## src/rtl/fifo_pkg.sv

```systemverilog
// Shared definitions for the FIFO read-side logic.
// Holds the drain controller state encoding, the skid buffer depth and the
// default data width that must agree with the FIFO instance it reads from.
package fifo_pkg;

   // Default data word width, kept identical to the FIFO's default width
   localparam int FIFO_WIDTH = 32;

   // Number of entries in the output skid buffer
   localparam int SKID_DEPTH = 2;

   // Drain controller states
   typedef enum logic [1:0] {
      IDLE = 2'd0,
      RUN  = 2'd1,
      DONE = 2'd2
   } drainState_t;

endpackage

```

## src/rtl/fifo_skid2.sv

```systemverilog
// Two-entry valid/ready skid buffer.
// Entry 0 is always the head word presented downstream; entry 1 holds the
// word behind it. A push and a pop in the same cycle leave the count alone.
// Ports:
//   clk_r       : clock, rising edge
//   rst         : asynchronous reset, active-high
//   i_push      : write i_pushData into the buffer this cycle
//   i_pushData  : word to store
//   i_pop       : head word is consumed this cycle
//   o_bufCnt    : number of words held (0..2)
//   o_headData  : head word, stable until popped
module fifo_skid2
   import fifo_pkg::*;
#(
   parameter int width = FIFO_WIDTH
) (
   input  logic             clk_r,
   input  logic             rst,
   input  logic             i_push,
   input  logic [width-1:0] i_pushData,
   input  logic             i_pop,
   output logic [1:0]       o_bufCnt,
   output logic [width-1:0] o_headData
);

   logic [1:0]       r_cnt;
   logic [width-1:0] r_entry0;
   logic [width-1:0] r_entry1;
   logic             w_pop;
   logic             w_push;

   // A pop only means something when a word is held; a push is refused only
   // when both entries are full and nothing leaves in the same cycle.
   always_comb begin
      w_pop  = i_pop && (r_cnt != 2'd0);
      w_push = i_push && ((r_cnt != 2'(SKID_DEPTH)) || w_pop);
   end

   // Storage update. On a simultaneous push and pop the incoming word lands
   // in whichever slot becomes the tail after the head shifts out.
   always_ff @(posedge clk_r or posedge rst) begin
      if (rst) begin
         r_cnt    <= 2'd0;
         r_entry0 <= '0;
         r_entry1 <= '0;
      end else begin
         case ({w_push, w_pop})
            2'b10: begin
               if (r_cnt == 2'd0) begin
                  r_entry0 <= i_pushData;
               end else begin
                  r_entry1 <= i_pushData;
               end
               r_cnt <= r_cnt + 2'd1;
            end
            2'b01: begin
               r_entry0 <= r_entry1;
               r_cnt    <= r_cnt - 2'd1;
            end
            2'b11: begin
               if (r_cnt == 2'd1) begin
                  r_entry0 <= i_pushData;
               end else begin
                  r_entry0 <= r_entry1;
                  r_entry1 <= i_pushData;
               end
            end
            default: begin
            end
         endcase
      end
   end

   assign o_bufCnt   = r_cnt;
   assign o_headData = r_entry0;

endmodule

```

## src/rtl/fifo_drain_ctrl.sv

```systemverilog
// Read-side drain controller for the synchronous FIFO.
// Pops a commanded number of words through the FIFO read port (one cycle
// read latency) and presents them on a valid/ready stream with a last-word
// marker, absorbing downstream backpressure in a two-entry skid buffer.
// Ports:
//   clk_r      : read-side clock, rising edge
//   rst        : asynchronous reset, active-high
//   start/len  : burst command, sampled only while idle
//   busy       : burst in progress
//   done       : one-cycle pulse when the burst completes
//   fifo_empty : FIFO empty flag
//   fifo_rd_en : FIFO pop request
//   fifo_data  : FIFO read data, valid the cycle after fifo_rd_en
//   m_valid/m_ready/m_data/m_last : output stream
module fifo_drain_ctrl
   import fifo_pkg::*;
#(
   parameter int width = FIFO_WIDTH,
   parameter int LEN_W = 16
) (
   input  logic             clk_r,
   input  logic             rst,
   input  logic             start,
   input  logic [LEN_W-1:0] len,
   output logic             busy,
   output logic             done,
   input  logic             fifo_empty,
   output logic             fifo_rd_en,
   input  logic [width-1:0] fifo_data,
   output logic             m_valid,
   input  logic             m_ready,
   output logic [width-1:0] m_data,
   output logic             m_last
);

   drainState_t      r_state;
   logic [LEN_W-1:0] r_lenQ;
   logic [LEN_W-1:0] r_issuedCnt;
   logic [LEN_W-1:0] r_sentCnt;
   logic             r_inflight;
   logic             r_busy;
   logic             r_done;

   logic [1:0]       w_bufCnt;
   logic [width-1:0] w_headData;
   logic             w_pop;
   logic             w_rdEn;
   logic [2:0]       w_occupancy;
   logic [2:0]       w_limit;

   // The skid buffer is written only in the cycle the FIFO read data is
   // known to be valid, so fifo_data is never looked at otherwise.
   fifo_skid2 #(
      .width (width)
   ) u_skid (
      .clk_r      (clk_r),
      .rst        (rst),
      .i_push     (r_inflight),
      .i_pushData (fifo_data),
      .i_pop      (w_pop),
      .o_bufCnt   (w_bufCnt),
      .o_headData (w_headData)
   );

   // Pop rule: a read is issued only if the word it returns is guaranteed a
   // slot. Words held plus the read already in flight, minus the word leaving
   // this cycle, must stay below two. The comparison is rearranged as
   // (held + inflight) < (2 + pop) so it never goes negative.
   always_comb begin
      w_pop       = m_valid && m_ready;
      w_occupancy = {1'b0, w_bufCnt} + {2'b00, r_inflight};
      w_limit     = 3'(SKID_DEPTH) + {2'b00, w_pop};
      w_rdEn      = (r_state == RUN) && !fifo_empty &&
                    (r_issuedCnt < r_lenQ) && (w_occupancy < w_limit);
   end

   // Burst sequencing, counters and the registered busy/done outputs.
   // A start that arrives outside IDLE falls through the case untouched, so
   // it is dropped rather than queued. The state transitions are written
   // after the counter increments so a new burst always clears them.
   always_ff @(posedge clk_r or posedge rst) begin
      if (rst) begin
         r_state     <= IDLE;
         r_lenQ      <= '0;
         r_issuedCnt <= '0;
         r_sentCnt   <= '0;
         r_inflight  <= 1'b0;
         r_busy      <= 1'b0;
         r_done      <= 1'b0;
      end else begin
         r_inflight <= w_rdEn;
         if (w_rdEn) begin
            r_issuedCnt <= r_issuedCnt + 1'b1;
         end
         if (w_pop) begin
            r_sentCnt <= r_sentCnt + 1'b1;
         end
         case (r_state)
            IDLE: begin
               r_done <= 1'b0;
               if (start) begin
                  if (len != '0) begin
                     r_state     <= RUN;
                     r_lenQ      <= len;
                     r_issuedCnt <= '0;
                     r_sentCnt   <= '0;
                     r_busy      <= 1'b1;
                  end else begin
                     r_state <= DONE;
                     r_done  <= 1'b1;
                  end
               end
            end
            RUN: begin
               if (w_pop && m_last) begin
                  r_state <= DONE;
                  r_busy  <= 1'b0;
                  r_done  <= 1'b1;
               end
            end
            DONE: begin
               r_state <= IDLE;
               r_done  <= 1'b0;
            end
            default: begin
               r_state <= IDLE;
               r_busy  <= 1'b0;
               r_done  <= 1'b0;
            end
         endcase
      end
   end

   // Stream side: the head of the skid buffer is the current word, and the
   // last marker compares the words already sent with the latched length.
   always_comb begin
      m_valid = (w_bufCnt != 2'd0);
      m_data  = w_headData;
      m_last  = m_valid && (r_sentCnt == (r_lenQ - 1'b1));
   end

   assign fifo_rd_en = w_rdEn;
   assign busy       = r_busy;
   assign done       = r_done;

endmodule

```

## config.mk

```make
export PLATFORM = ihp-sg13g2
export DESIGN_NAME = fifo_drain_ctrl
export DESIGN_NICKNAME = d
export VERILOG_FILES = /design/src/rtl/fifo_pkg.sv /design/src/rtl/fifo_skid2.sv /design/src/rtl/fifo_drain_ctrl.sv
export SDC_FILE = /design/constraint.sdc
export NUM_CORES = 1
export LEC_CHECK = 0
export BUFFER_PORTS_ARGS = -buffer_cell sg13g2_buf_4
export CORE_MARGIN = 20
export CORE_UTILIZATION = 40
export CTS_BUF_LIST = sg13g2_buf_8 sg13g2_buf_16
export DETAILED_ROUTE_END_ITERATION = 6
export PLACE_DENSITY = 0.59
export SYNTH_ARGS = -nofsm -noshare
export SYNTH_HDL_FRONTEND = slang
export SYNTH_HIERARCHICAL = 1
export SYNTH_SLANG_ARGS = --single-unit
export TNS_END_PERCENT = 5
```

## constraint.sdc

```tcl
create_clock -name clk_r -period 2 [get_ports clk_r]
set_input_delay 0.2 -clock clk_r [delete_from_list [all_inputs] [get_ports clk_r]]
set_output_delay 0.2 -clock clk_r [all_outputs]
set_load 0.005 [all_outputs]
```

==> flow_metrics.tcl <==
set metrics [dict create \
    outcome "finished, violations left" \
    violations "fanout limit" \
    p_leak_uw 1.04 \
    cts_root_buffer "buf_8" \
    routed_wl_mm 27.5 \
    report.final.slew_viol_count 0 \
    cts_buffers 49 \
    maxCapViolCount 0 \
    path_class "flip-flop to primary output" \
    place_ws_ns 0.271 \
    htreeDepth 5 \
    synth_flop_cell "dfrbpq_1" \
    cp_max_fo 6 \
    grt_pass1_wl_mm 42.8 \
    tap_cells 0 \
    slew-limit-headroom_pct 83.0 \
    die_w_um 217 \
    critPathTopFamily "simple AND/OR/NAND/NOR gates" \
    route.metal3.wl_mm 11.9 \
    cpMostUsedCell "nor4_2" \
    crit_chain "nor4_2, buf_2, nand3_1, buf_1, nor4_2, xnor2_1, o21ai_1, nor3_1, and2_1, buf_4" \
    ys_ff_latch 119 \
    tightestPinTransition_ns 0.427 \
    grt_usage_pct 7.76 \
    critPathArrivalTime_ns 1.73 \
    drc_errors 0 \
    peakVddDrop_mv 8.76 \
    drv_fanout 1 \
    grt_max_degree 17 \
    cts_tree "done" \
    critPathMaxStageDelay_ns 0.21 \
    final-hold-violation-count 0 \
    syn-cell-area_um2 12500 \
    first_iter_violations 314 \
    crit_path_top_delay_cell "dfrbpq_2" \
    holdCritPathClass "input port to flip-flop" \
    synth_cell_types 35 \
    crit_buf_inv 3 \
    cp.required_ns 1.80 \
    routed_via_density 6.54 \
    clk_pin_slew_worst_paths_ns 0.02 \
    layoutNonFillerInstCount 962 \
    die_h_um 217 \
    avgRoutedWirePerCell_um 28.6 \
    wl_metal2_mm 14.9 \
    gp_congestion 0.538 \
    dp_hpwl_mm 21.2 \
    io_buffers 89 \
    insertion_delay_ns 0.37 \
    overflow 0 \
    synth_cells 764 \
    finalCritPeriodShare_pct 96.5 \
    pin_count 90 \
    initial_core_util_pct 40.7 \
    final_antenna_net_count 0 \
    syn-num-nets 817 \
    metal4_length_um 786 \
    num_vias 6288 \
    fmaxAchievable_mhz 518 \
    seq_area_frac_synth_pct 46.6 \
    setup_violations 0 \
    drive_gt1_share_pct 16.3 \
    p_per_area_nw_per_um2 711 \
    core_area_um2 30700 \
    final_net_count 1008 \
    first_pass_iters 4 \
    dp_cells 870 \
    rows 46 \
    crit_path_start_kind "flip-flop" \
    yosysWarnings 4 \
    rsz0062_at_grt "yes" \
    end_kind "primary output" \
    cts.sinks 119 \
    setup_ws_ns 0.0704 \
    synth.avg_cell_area_um2 16.4 \
    fin_skew_ns 0.0164 \
    fin_crit_ns 1.93 \
    antenna_found_initial 0 \
    r2r_setup_slack_ns 0.34 \
    syn2layout_area_growth_pct 26.9 \
    die_area_um2 47000 \
    tns_ns 0 \
    grt_pass1_vias 6304 \
    diodes 0 \
    ctsLongestPathBuffers 3 \
]
final timing paths:
check	start	endpoint	cells past startpoint
setup / recovery	r_lenQ[0]	m_last	10
hold reg to reg	r_issuedCnt[15]	r_issuedCnt[15]	2
hold / removal	len[2]	r_lenQ[2]	3
setup reg to reg	r_lenQ[12]	r_issuedCnt[10]	8
max in group asynchronous	rst	u_skid/r_entry1[30]	4
min in group asynchronous	rst	r_issuedCnt[14]	2
layer usage:
metal   share of wire, %  up-vias  GRT usage [%]
Metal1                 -     3201              -
Metal2                54     2947           19.6
Metal3                43      140           12.1
Metal4               2.9        0          0.149
Metal5                 0        -              0
placed cells by master, fill, tap and decap left out, drive strengths merged, types with 29 or more instances in the layout:
master    n
buf     232
dfrbpq  119
o21ai    69
nand3    63
mux2     53
nand4    47
inv      39
nor2     36
and2     32
nand2    30
a21oi    30
nor3     29
where the power goes:
group | switching, uW | total (uW) | internal [uW]
clock | 936 | 3320 | 2380
sequential | 497 | 4940 | 4450
combinational | 1550 | 3030 | 1480
total | 2980 | 11300 | 8310
cell usage after synthesis, types with 24 or more instances:
master	instances	share of area, %
dfrbpq_1	119	47
o21ai_1	69	5.0
nand3_1	63	4.6
mux2_1	53	7.7
nand4_1	47	4.1
buf_1	46	2.7
nor2_1	34	2.0
and2_1	32	2.3
a21oi_1	30	2.2
nand2_1	30	1.7
inv_1	29	1.3
nor3_1	29	2.1
nor4_1	25	2.2
nand2b_1	24	1.7
metrics by stage:
stage          power (uW)  utilization (%)  instance area, um2  hold WS [ns]
3_5_place_dp         7920             45.0               13800         0.295
5_1_grt             11900             51.7               15900       0.00188
3_3_place_gp         7800             45.0               13800         0.293
4_1_cts             11300             50.3               15500      0.000438
6_report            11300             51.7               15900        0.0238
2_1_floorplan        6850                -               12500         0.273
flip-flops by register name, summed over array words and instances, names as in the netlist:
| register | flops |
|---|---|
| busy | 1 |
| done | 1 |
| r_inflight | 1 |
| r_issuedCnt | 16 |
| r_lenQ | 16 |
| r_sentCnt | 16 |
| r_state | 2 |
| u_skid/o_bufCnt | 2 |
| u_skid/o_headData | 32 |
| u_skid/r_entry1 | 32 |
final cells by class:
| type | instances | area, um2 |
|---|---|---|
| Fill cell | 1716 | 14800 |
| Multi-Input combinational cell | 546 | 5900 |
| Clock buffer | 49 | 1500 |
| Timing Repair Buffer | 209 | 2420 |
| Inverter | 30 | 165 |
| Sequential cell | 119 | 5840 |
| Clock inverter | 9 | 49.0 |
worst register-to-register path: cells and delay by family (launching register included):
| family | cells | stage delay, ns |
|---|---|---|
| compound gates | 4 | 0.62 |
| simple gates | 3 | 0.44 |
| flops | 1 | 0.26 |
| buf+inv | 1 | 0.20 |
cell families after synthesis:
| logic type | synth area share, % |
|---|---|
| buf+inv | 6.41 |
| flops | 46.6 |
| mux | 7.99 |
| simple gates | 25.9 |
| xor+xnor | 4.18 |
| compound gates | 8.94 |
repair_timing:
action / CTS / global route
endpoints found under the hold margin: 4 / 22
gates cloned: 0 / 0
setup buffers: 4 / 4
endpoints found under the setup margin: 1 / 1
hold buffers: 4 / 22
resized for setup: 0 / 7
pin swaps: 2 / 5
No activity file was read; power rests on OpenSTA's default activity.
